$ cat src/rtl/instr2cache_bridge.sv
`default_nettype none
// ============================================================================
// Module   : instr2cache_bridge
// Brief    : Bridges the core instruction fetch port to the tile I$.
//            Tracks in-flight fetches, drops stale responses after a flush,
//            answers misaligned fetches locally with an error and optionally
//            registers the response path.
// Revision : 1.0 - initial release
// ============================================================================
module instr2cache_bridge #(
    parameter int ADDR_W          = 32,
    parameter int DATA_W          = 32,
    parameter int MAX_OUTSTANDING = 2,
    parameter bit REG_RSP         = 1'b1
) (
    input  logic              clk_i,
    input  logic              rst_ni,
    input  logic              flush_i,
    // core fetch port
    input  logic              instr_req_i,
    input  logic [ADDR_W-1:0] instr_addr_i,
    output logic              instr_gnt_o,
    output logic              instr_rvalid_o,
    output logic [DATA_W-1:0] instr_rdata_o,
    output logic              instr_err_o,
    // instruction cache port
    output logic              cache_req_o,
    output logic [ADDR_W-1:0] cache_addr_o,
    input  logic              cache_gnt_i,
    input  logic              cache_rvalid_i,
    input  logic [DATA_W-1:0] cache_rdata_i,
    input  logic              cache_rerror_i,
    // status
    output logic              busy_o
);

    // Byte-offset bits that must be zero for an aligned fetch.
    localparam int c_OFF_W = $clog2(DATA_W / 8);
    // Counter wide enough to hold 0..MAX_OUTSTANDING.
    localparam int c_CNT_W = $clog2(MAX_OUTSTANDING + 1);
    localparam logic [c_CNT_W-1:0] c_MAX = c_CNT_W'(MAX_OUTSTANDING);

    logic [c_CNT_W-1:0] r_cnt;       // granted by the cache, not yet answered
    logic [c_CNT_W-1:0] r_drop;      // how many of r_cnt are stale
    logic               r_lerr;      // local error response pending

    logic               w_aligned;
    logic               w_cache_gnt;
    logic               w_lerr_gnt;
    logic               w_rsp_ack;   // cache response that retires an entry
    logic               w_cache_src;
    logic               w_lerr_src;
    logic               w_raw_valid;
    logic [DATA_W-1:0]  w_raw_data;
    logic               w_raw_err;
    logic               w_rsp_pending;

    // ------------------------------------------------------------------
    // Request path
    // ------------------------------------------------------------------
    generate
        if (c_OFF_W == 0) begin : g_align_none
            assign w_aligned = 1'b1;
        end else begin : g_align_chk
            assign w_aligned = (instr_addr_i[c_OFF_W-1:0] == '0);
        end
    endgenerate

    assign cache_req_o  = instr_req_i & w_aligned & ~flush_i & ~r_lerr & (r_cnt < c_MAX);
    assign cache_addr_o = instr_addr_i;
    assign w_cache_gnt  = cache_req_o & cache_gnt_i;

    // A misaligned fetch is only accepted once the cache side is drained, so
    // its local error can never collide with a cache response.
    assign w_lerr_gnt   = instr_req_i & ~w_aligned & (r_cnt == '0) & ~r_lerr & ~flush_i;
    assign instr_gnt_o  = w_cache_gnt | w_lerr_gnt;

    // ------------------------------------------------------------------
    // Raw response selection
    // ------------------------------------------------------------------
    assign w_rsp_ack   = cache_rvalid_i & (r_cnt != '0);
    assign w_cache_src = cache_rvalid_i & (r_drop == '0) & ~flush_i;
    assign w_lerr_src  = r_lerr & ~flush_i;
    assign w_raw_valid = w_cache_src | w_lerr_src;
    assign w_raw_data  = w_cache_src ? cache_rdata_i : '0;
    assign w_raw_err   = w_lerr_src | (w_cache_src & cache_rerror_i);

    // Track outstanding/stale counts and the local error flag.
    always_ff @(posedge clk_i or negedge rst_ni) begin
        if (!rst_ni) begin
            r_cnt  <= '0;
            r_drop <= '0;
            r_lerr <= 1'b0;
        end else begin
            // Saturates at zero if the cache answers with nothing in flight.
            r_cnt <= r_cnt + c_CNT_W'(w_cache_gnt) - c_CNT_W'(w_rsp_ack);
            if (flush_i) begin
                r_drop <= r_cnt - c_CNT_W'(w_rsp_ack);
                r_lerr <= 1'b0;
            end else begin
                r_drop <= r_drop - c_CNT_W'(cache_rvalid_i & (r_drop != '0));
                if (w_lerr_gnt) begin
                    r_lerr <= 1'b1;
                end else begin
                    r_lerr <= 1'b0;
                end
            end
        end
    end

    // ------------------------------------------------------------------
    // Output stage
    // ------------------------------------------------------------------
    generate
        if (REG_RSP) begin : g_reg_rsp
            logic              r_rsp_valid;
            logic [DATA_W-1:0] r_rsp_data;
            logic              r_rsp_err;

            // Register the raw response every cycle; a flush kills it.
            always_ff @(posedge clk_i or negedge rst_ni) begin
                if (!rst_ni) begin
                    r_rsp_valid <= 1'b0;
                    r_rsp_data  <= '0;
                    r_rsp_err   <= 1'b0;
                end else begin
                    r_rsp_valid <= w_raw_valid & ~flush_i;
                    r_rsp_data  <= w_raw_data;
                    r_rsp_err   <= w_raw_err;
                end
            end

            assign instr_rvalid_o = r_rsp_valid;
            assign instr_rdata_o  = r_rsp_data;
            assign instr_err_o    = r_rsp_err;
            assign w_rsp_pending  = r_rsp_valid;
        end else begin : g_comb_rsp
            assign instr_rvalid_o = w_raw_valid;
            assign instr_rdata_o  = w_raw_data;
            assign instr_err_o    = w_raw_err;
            assign w_rsp_pending  = 1'b0;
        end
    endgenerate

    assign busy_o = (r_cnt != '0) | r_lerr | w_rsp_pending;

    // A cache response with nothing outstanding breaks the I$ protocol.
    a_no_orphan_rsp : assert property (@(posedge clk_i) disable iff (!rst_ni)
        !(cache_rvalid_i && (r_cnt == '0)));

endmodule
`default_nettype wire
$ cat config.mk
export PLATFORM = ihp-sg13g2
export DESIGN_NAME = instr2cache_bridge
export DESIGN_NICKNAME = d
export VERILOG_FILES = /design/src/rtl/instr2cache_bridge.sv
export SDC_FILE = /design/constraint.sdc
export NUM_CORES = 1
export LEC_CHECK = 0
export BUFFER_PORTS_ARGS = -buffer_cell sg13g2_buf_4
export CORE_MARGIN = 25
export CORE_UTILIZATION = 40
export CTS_CLUSTER_SIZE = 5
export DETAILED_ROUTE_END_ITERATION = 8
export HOLD_SLACK_MARGIN = 0.05
export PLACE_DENSITY = 0.82
export SETUP_SLACK_MARGIN = 0.02
export SLEW_MARGIN = 20
export SYNTH_ARGS = -nofsm -noshare
export SYNTH_HDL_FRONTEND = slang
export SYNTH_SLANG_ARGS = --single-unit
$ cat constraint.sdc
create_clock -name clk_i -period 1.15 [get_ports clk_i]
set_clock_uncertainty 0.05 [all_clocks]
set_input_delay 0.0575 -clock clk_i [delete_from_list [all_inputs] [get_ports clk_i]]
set_output_delay 0.0575 -clock clk_i [all_outputs]
set_load 0.05 [all_outputs]
==> Word level (Yosys, flattened, before mapping) <==
Index checks and enable logic that the tools add are counted.
{ "classes": {"addsub": 4, "magnitude_cmp": 1, "muxes": 4, "bitwise": 24, "n_reduce_logical": 5} }
{ "ops": {"columns": ["op", "count"], "rows": [
  ["32-bit two-way mux", 1],
  ["1-bit AND", 16],
  ["2-bit logical NOT", 3],
  ["2-bit by 1-bit subtractor with 2-bit output", 3],
  ["1-bit OR", 5],
  ["2-bit nonzero test", 2],
  ["1-bit inverter", 3],
  ["2-bit by 1-bit adder with 2-bit output", 1],
  ["2-bit < comparator, second input constant", 1],
  ["1-bit two-way mux", 2],
  ["2-bit two-way mux", 1]
]} }
{ "totals": {"ff_bits": 39, "output_inout_bits": 69, "wordCells": 44} }

==> Logic depth before layout (Yosys ltp) <==
Gate-level depths: netlist of the first run.
{ "logic_depth": {"depth_word": 8, "ltp_mapped": 4, "depth_no_buf": 3} }

==> Least setup slack after synthesis of the first run <==
OpenSTA, ideal clock, no wires.
{ "synth_path": {"path_kind": "register -> output", "start": "reg r_cnt[1]", "end": "out instr_gnt_o", "arrival_ps": 697, "setup_slack_ps": 346, "stages_incl_launch_ff": 4, "path_buffers": 0, "path_cell_list": "dfrbpq_1 -> nor2_1 -> nand2_1 -> a21oi_1"} }
{ "synth_between": {"elab_chain_cells": 5, "elab_cells_between_ends": 8, "cone_classes": "order compare: 1; bitwise: 6; reduce/logical: 1"} }
{ "synth_lines": {"columns": ["element", "line_no", "text"], "rows": [
  ["from (decl)", "43", "logic [c_CNT_W-1:0] r_cnt;"],
  ["from (signal assigned)", "96", "r_cnt <= r_cnt + c_CNT_W'(w_cache_gnt) - c_CNT_W'(w_rsp_ack);"],
  ["2-bit logical NOT", "75", "assign w_lerr_gnt = instr_req_i & ~w_aligned & (r_cnt == '0) & ~r_lerr & ~flush_i;"],
  ["1-bit AND (3 in a row)", "75", null],
  ["1-bit OR *", "76", "assign instr_gnt_o = w_cache_gnt | w_lerr_gnt;"],
  ["to (decl)", "22", "output logic instr_gnt_o,"]
]} }
Every way passes the cells marked *; elsewhere a longest branch is shown, timed or not.

==> Worst setup path after layout of the first run <==
{ "layout_path": {"start": "in instr_req_i", "end": "out instr_gnt_o"} }
{ "layout_between": {"elab_chain_cells": 6, "elab_cells_between_ends": 10, "cone_classes": "bitwise: 10"} }
{ "layout_lines": {"columns": ["element", "line_no", "text"], "rows": [
  ["from (decl)", "20", "input logic instr_req_i,"],
  ["1-bit AND (4 in a row)", "69", "assign cache_req_o = instr_req_i & w_aligned & ~flush_i & ~r_lerr & (r_cnt < c_MAX);"],
  ["1-bit AND", "71", "assign w_cache_gnt = cache_req_o & cache_gnt_i;"],
  ["1-bit OR *", "76", null]
]} }
Marks and branches as above.

==> results of run 1 <==
[placed cells by master, fill, tap and decap left out, drive strengths merged]
cell and count:
dlygate4sd3 38, inv 2, dfrbpq 39, and2 32, nand4 1, nor2 6, mux2 2, nor4 1
a22oi 1, dlygate4sd2 1, a21o 1, nor2b 5, buf 101, or2 2, nand2 4, xnor2 1
o21ai 3, a21oi 2, or4 1
[critical path: stages]
cell and delay, ns:
sg13g2_dlygate4sd3_1 0.35, sg13g2_buf_4 0.09, sg13g2_nor2b_1 0.11, sg13g2_nand2_1 0.11, sg13g2_a21oi_1 0.09, sg13g2_buf_4 0.14
[power groups by stage]
| stage | registers, mW | logic, mW | clock network, mW |
|---|---|---|---|
| 2_1_floorplan | 2.00 | 0.177 | 0 |
| 3_3_place_gp | 1.92 | 0.322 | 0 |
| 3_5_place_dp | 1.92 | 0.325 | 0 |
| 4_1_cts | 1.90 | 0.410 | 0.591 |
| 5_1_grt | 1.90 | 0.436 | 0.650 |
| 6_report | 1.90 | 0.413 | 0.579 |
[cell families (layout without fill, tap and decap cells)]
logic type,Yosys count,after routing,synth area share
buffers and inverters,37,142,0.101
flip-flops,39,39,0.686
AND/OR/NAND/NOR,52,52,0.170
XOR/XNOR,1,1,0.00521
AO/OA/AOI/OAI,7,7,0.0247
multiplexers,2,2,0.0130
[final cells by class]
type / count / area (um2) / share of cell area
Sequential cell: 39 / 1910 / 0.421
Clock buffer: 9 / 131 / 0.0288
Multi-Input combinational cell: 62 / 593 / 0.131
Inverter: 1 / 7.26 / 0.00160
Timing Repair Buffer: 131 / 1890 / 0.416
Clock inverter: 1 / 5.44 / 0.00120
[registers in the layout, indices dropped and copies added, names as in the netlist]
register and count:
r_cnt 2, r_lerr 1, instr_rvalid_o 1, instr_rdata_o 32, r_drop 2, instr_err_o 1
[timing repair]
action	CTS	global route
hold buffers	39	0
hold endpoints to repair	40	0
setup endpoints to repair	0	15
gates resized for setup	0	5
[worst max path at each step]
stage | start | endpoint | slack (ns) | cells after the start
finish | instr_req_i | instr_gnt_o | 0.09 | 6
global route | cache_rvalid_i | instr_rdata_o[1]$_DFF_PN0_ | 0.02 | 7
CTS | flush_i | r_drop[1]$_DFF_PN0_ | 0.04 | 6
detailed placement | cache_rvalid_i | instr_rdata_o[21]$_DFF_PN0_ | 0.18 | 6
global placement | cache_rvalid_i | instr_rdata_o[3]$_DFF_PN0_ | 0.21 | 6
floorplan | r_cnt[1]$_DFF_PN0_ | instr_gnt_o | 0.35 | 3
[routing by layer]
layer | part of all wire | vias to the layer above | GRT usage
Metal3 | 0.43 | 22 | 0.0842
Metal4 | 0.016 | 0 | 0.00286
Metal2 | 0.56 | 515 | 0.151
Metal1 | - | 644 | -
Metal5 | 0 | - | 0
[through the flow]
stage	power, mW	hold slack, ns	cells	setup slack [ns]
2_1_floorplan	2.18	0.0940	138	0.346
3_3_place_gp	2.24	0.0652	194	0.205
3_5_place_dp	2.25	0.0652	194	0.182
4_1_cts	2.90	0.0652	243	0.0392
5_1_grt	2.99	0.0653	243	0.0218
6_report	2.90	0.0650	243	0.0946
==> impl_summary.txt, run 1 <==
----------------------------------------------------
[STA]
  Final count of negative-setup-slack endpoints ... 0
  Max Transition Viols Final ... 0
  Final sum of negative setup slack ... 0 ns
  Final clock period utilization by the worst path ... 0.918
  Endpoints failing hold ... 0
  Time the final worst path needs with I/O delays and setup ... 1.06 ns
  Pins over their fanout limit ... 0
  Slew @ Worst Pin ... 0.211 ns
  Max-slew headroom at the worst pin ... 0.916
  Unrepaired setup endpoints after global routing ... no
  Highest Clock Rate ... 0.948 GHz

[Clocking]
  # H-tree levels ... 3
  Maximum count of clock buffers along a single path ... 2
  Clk Latency, worst-skew pair ... 0.22 ns
  Clock tree from TritonCTS ... built
  Total number of clock tree sinks ... 39
  Library cell used as clock root buffer ... sg13g2_buf_4
  Number of buffers created by CTS ... 9
  Post-CTS Setup Repair Bufs ... 0

[Setup path]
  Register-to-Register Path Depth ... 4
  Endpoint type of the worst setup path ... output pin
  WP data arrival ... 0.95 ns
  Kind of start point of the critical path ... input port
  Worst R2R Start ... r_cnt[0]$_DFF_PN0_
  Endpoint of the lowest-slack register-to-register path ... r_drop[1]$_DFF_PN0_
  Maximum fanout count along the critical path ... 3
  Startpoint-to-endpoint class of the critical path ... in2out
  Flop-to-flop setup slack ... 0.14 ns
  Critical Path RT ... 1.04 ns

[Logic synthesis]
  Number of nets in the synthesized netlist ... 209
  Post-synthesis sequential area ratio ... 0.686
  Mapped cell area ... 0.00279 mm2
  Synthesized netlist cell count ... 138
  Count of warnings emitted by yosys ... 1
  Most frequent cell after synthesis ... sg13g2_dfrbpq_1
  Most area-hungry cell type in the Yosys netlist ... sg13g2_dfrbpq_1
  Commonest cells in the synthesized netlist ... sg13g2_dfrbpq_1 (39), sg13g2_and2_1 (32), sg13g2_buf_1 (32)
  Count of cell types in the netlist ... 19
  Flop and latch count out of synthesis ... 39
  Most area-consuming cells after synthesis ... sg13g2_dfrbpq_1 (69%), sg13g2_and2_1 (10%), sg13g2_buf_1 (8.3%)
  Share of the synthesized area in the top cell type ... 0.686
  Average instance area after synthesis ... 20.2 um2
  Most used flip-flop cell after synthesis ... sg13g2_dfrbpq_1

[Cells and area]
  Fraction of final layout cells sized beyond drive strength 1 ... 0.387
  Fraction of the core area covered by cells at the end of the flow ... 0.693
  Diode count ... 0
  Filler cell count in the final layout ... 281
  Total number of nets in the final design ... 315
  Area delta synth->final ... 63.0%
  Final instance area ... 0.00454 mm2

[Power and ir drop]
  Areal power density over the cells ... 638 mW/mm2
  Net switching power of the design ... 494 uW
  IR drop worst, VDD ... 6.62 mV
  Clock group share of total power ... 0.200
  Share of power burned in combinational logic ... 0.143
  Part of the power in registers ... 0.657
  Sw Ratio ... 0.171
  Leakage power of the design ... 176 nW
  Internal power ... 2.40 mW

[Route]
  Detailed-router iteration count before antenna repair ... 6
  Final routed wirelength across all metal layers ... 7410 um
  Antenna violation net count after detailed routing ... 0
  Average detailed-routed wire length per instance ... 30.5 um
  Routed length on Metal3 ... 3170 um
  WL Metal2 ... 4110 um
  DRT iter0 DRCs ... 52
  Drt via density ... 4.86
  DRC errors left ... 0
  Detailed-route via count ... 1181
  Routed length on Metal4 ... 120 um

[Floorplan]
  Die Y-Extent ... 133 um
  Number of well taps ... 0
  Row count ... 21
  Horizontal extent of the die ... 133 um
  Starting utilization of the core area ... 0.425
  I/O pin count ... 140
  Std-Cell Core Area ... 0.00655 mm2
  Full die area ... 0.0178 mm2

[Placement]
  Detailed placement HPWL ... 5260 um
  Weighted congestion at the end of routability-driven global placement ... 0.570
  Count of input and output buffers ... 79
  Total placed instance area ... 0.00375 mm2

[Worst hold path]
  Hold depth ... 0
  Tightest Hold Check Type ... in2out
  Worst Hold Path EP ... cache_addr_o[12]
  Hold path start ... instr_addr_i[12]

[Global routing]
  Via count of the first global-routing pass ... 1290
  Pin count of the biggest net entering global routing ... 9
  Overflow left after global routing ... 0
  GRT Resource Usage Total ... 0.0575
  Initial antenna violation count ... 0
  Wire length of the first global-routing pass ... 10500 um

[Run]
  Count of maximum capacitance violations ... 0

[Run status]
  Result of the run ... finished clean

----------------------------------------------------
Power figures use the tool's default switching activity.
==> run 2: changes to the inputs <==
Settings changed: CELL_PAD_IN_SITES_DETAIL_PLACEMENT from default to 0, CELL_PAD_IN_SITES_GLOBAL_PLACEMENT from default to 1, CORE_UTILIZATION 40 to 32, MAX_ROUTING_LAYER from default to Metal4, PLACE_DENSITY 0.82 to 0.88.
Clock period 1.15 ns to 1.3 ns, I/O delays scaled along.
==> run 2 against run 1 <==
Compared with the run above: first-iteration DRC count up 7.7%; highest routed layer unchanged; setup slack worse by 0.047 ns; clock-buffer cell count unchanged; wire length down 1.7%; final cell count up 0.82%; sequential cell count unchanged; utilization down 15 points; hold slack better by 0.015 ns; sequential share of layout area down 0.39 points.
==> impl_summary.txt, run 2 (synthesized netlist as in run 1, its figures left out) <==
----------------------------------------------------
[Cells and area]
  Diode count ... 0 (unchanged)
  Total number of nets in the final design ... 317 (+0.63%)
  Area occupied by multi-input gates ... 593 um2 (unchanged)
  Sequential cell area in the final layout ... 0.00191 mm2 (about the same)
  Flip-flop count of the largest register after layout ... 32 (unchanged)
  Most common cell after layout, fill and taps aside ... sg13g2_buf_4
  Fraction of final layout cells sized beyond drive strength 1 ... 0.371 (-0.0154)
  Area delta synth->final ... 64.4%
  Most used cells in the layout excluding fill and tap cells ... sg13g2_buf_4 (88), sg13g2_dlygate4sd3_1 (43), sg13g2_dfrbpq_1 (39)
  Filler cell count in the final layout ... 443 (+58%)

[Route]
  DRT iter0 DRCs ... 56 (+7.7%)
  Drt via density ... 4.73 (-2.7%)
  DRC errors left ... 0 (unchanged)
  Average detailed-routed wire length per instance ... 29.7 um (-2.5%)
  Antenna violation net count after detailed routing ... 0 (unchanged)
  Detailed-route via count ... 1159 (-1.9%)
  Detailed-router iteration count before antenna repair ... 4 (-2)
  Final routed wirelength across all metal layers ... 7280 um (-1.7%)

[Global routing]
  Overflow left after global routing ... 0 (unchanged)
  Via count of the first global-routing pass ... 1348 (+4.5%)
  Wire length of the first global-routing pass ... 10300 um (-1.9%)
  GRT Resource Usage Total ... 0.0684 (+0.0109)
  Metal4 routing resource usage after global routing ... 0.000460 (-0.00240)
  Initial antenna violation count ... 0 (unchanged)
  Pin count of the biggest net entering global routing ... 9 (unchanged)
  GR Metal3 Demand/Resource ... 0.0774 (-0.00679)
  Metal2 routing resource usage after global routing ... 0.125 (-0.0265)
  Most congested layer reported by global routing ... Metal2

[Floorplan]
  Die Y-Extent ... 143 um (+7.4%)
  Starting utilization of the core area ... 0.331 (-0.0936)
  Row count ... 24 (+14%)
  I/O pin count ... 140 (unchanged)
  Number of well taps ... 0 (unchanged)
  Full die area ... 0.0205 mm2 (+15%)
  Horizontal extent of the die ... 143 um (+7.4%)
  Std-Cell Core Area ... 0.00840 mm2 (+28%)

[Setup path]
  Buffers plus inverters on the worst setup path ... 3 (unchanged)
  Register-to-Register Path Depth ... 4 (unchanged)
  Ordered list of cells on the worst path ... dlygate4sd3_1 > buf_4 > nor2b_1 > nand4_1 > o21ai_1 > dlygate4sd3_1
  Maximum fanout count along the critical path ... 2 (-1)
  Kind of start point of the critical path ... input port
  Number of gates on the worst path with buffers counted ... 6 (unchanged)
  Endpoint type of the worst setup path ... flop
  Worst Setup EP ... r_cnt[1]$_DFF_PN0_
  Startpoint-to-endpoint class of the critical path ... in2reg
  Most repeated library cell on the critical path ... sg13g2_dlygate4sd3_1
  Worst setup path startpoint ... instr_req_i
  Critical path's largest stage delay ... 0.39 ns (+0.04 ns)
  Cell family contributing the most delay on the critical path ... buffers and inverters
  Flop-to-flop setup slack ... 0.12 ns (-0.02 ns)
  Endpoint of the lowest-slack register-to-register path ... r_cnt[1]$_DFF_PN0_
  Critical Path RT ... 1.36 ns (+0.32 ns)
  CP max-delay cell ... sg13g2_dlygate4sd3_1
  WP data arrival ... 1.31 ns (+0.36 ns)
  Worst R2R Start ... r_cnt[1]$_DFF_PN0_

[STA]
  Max-slew headroom at the worst pin ... 0.910 (-0.00544)
  Highest Clock Rate ... 0.798 GHz
  Final count of negative-setup-slack endpoints ... 0 (unchanged)
  Unrepaired setup endpoints after global routing ... no
  Final sum of negative setup slack ... 0 ns (unchanged)
  Slew @ Worst Pin ... 0.225 ns (+0.0136 ns)
  Final clock period utilization by the worst path ... 0.963
  Time the final worst path needs with I/O delays and setup ... 1.25 ns
  Endpoints failing hold ... 0 (unchanged)
  Max Transition Viols Final ... 0 (unchanged)
  Pins over their fanout limit ... 0 (unchanged)

[Placement]
  Count of input and output buffers ... 79 (unchanged)
  Weighted congestion at the end of routability-driven global placement ... 0.671 (+18%)
  Detailed placement HPWL ... 5440 um (+3.4%)

[Clocking]
  Total number of clock tree sinks ... 39 (unchanged)
  Number of buffers created by CTS ... 9 (unchanged)
  Maximum count of clock buffers along a single path ... 2 (unchanged)
  Library cell used as clock root buffer ... sg13g2_buf_4
  Clock edge transition at the registers on the reported setup and hold paths ... 0.04 ns
  # H-tree levels ... 3 (unchanged)
  Clk Latency, worst-skew pair ... 0.22 ns (about the same)
  Clock tree from TritonCTS ... built

[Run]
  Count of maximum capacitance violations ... 0 (unchanged)

[Worst hold path]
  Tightest Hold Check Type ... in2out

[Power and ir drop]
  Leakage power of the design ... 287 nW (+64%)
  Areal power density over the cells ... 557 mW/mm2 (-13%)
  IR drop worst, VDD ... 2.88 mV (-57%)
  Final total power ... 2.55 mW (-12%)

[Run status]
  Result of the run ... finished clean

----------------------------------------------------
-- run 2: worst min path at each step --
stage	from	to	slack, ns	depth (start not counted)
final	instr_addr_i[10]	cache_addr_o[10]	0.08	0
after global placement	instr_addr_i[11]	cache_addr_o[11]	0.08	0
after CTS	instr_addr_i[11]	cache_addr_o[11]	0.08	0
after floorplan	cache_rdata_i[0]	instr_rdata_o[0]$_DFF_PN0_	0.10	1
after global routing	instr_addr_i[11]	cache_addr_o[11]	0.08	0
after detailed placement	instr_addr_i[11]	cache_addr_o[11]	0.08	0
-- run 2: cell type report --
type / count / area share
inverter: 1 / 0.00159
multi-input combinational: 62 / 0.130
clock inverter: 1 / 0.00119
timing repair buffer: 133 / 0.422
clock buffer: 9 / 0.0285
sequential: 39 / 0.417
-- run 2: power by group --
group	internal, mW	total [mW]	switching, mW
Combinational	0.200	0.366	0.165
Clock	0.255	0.501	0.246
Sequential	1.67	1.68	0.0111
-- run 2: stage by stage --
stage               hold slack [ns]  area, um2  worst slack, ns  utilization  instances
floorplan                     0.102       2790            0.488            -        138
detailed placement           0.0802       3740            0.297        0.445        192
CTS                          0.0802       4580           0.0612        0.545        245
finish                       0.0800       4580           0.0476        0.545        245
global placement             0.0802       3740            0.353        0.445        192
global route                 0.0803       4580           0.0208        0.545        245
-- run 2: what timing repair did --
| action | 4_1_cts | 5_1_grt |
|---|---|---|
| hold endpoints to repair | 43 | 0 |
| setup buffers | 0 | 0 |
| setup endpoints to repair | 0 | 1 |
| hold buffers | 43 | 0 |
| gates resized for setup | 0 | 0 |
-- run 2: per-layer routing --
| layer | wire length (um) | up-vias |
|---|---|---|
| Metal5 | 0 | - |
| Metal4 | 58 | 0 |
| Metal3 | 3230 | 6 |
| Metal2 | 3990 | 504 |
| Metal1 | - | 649 |
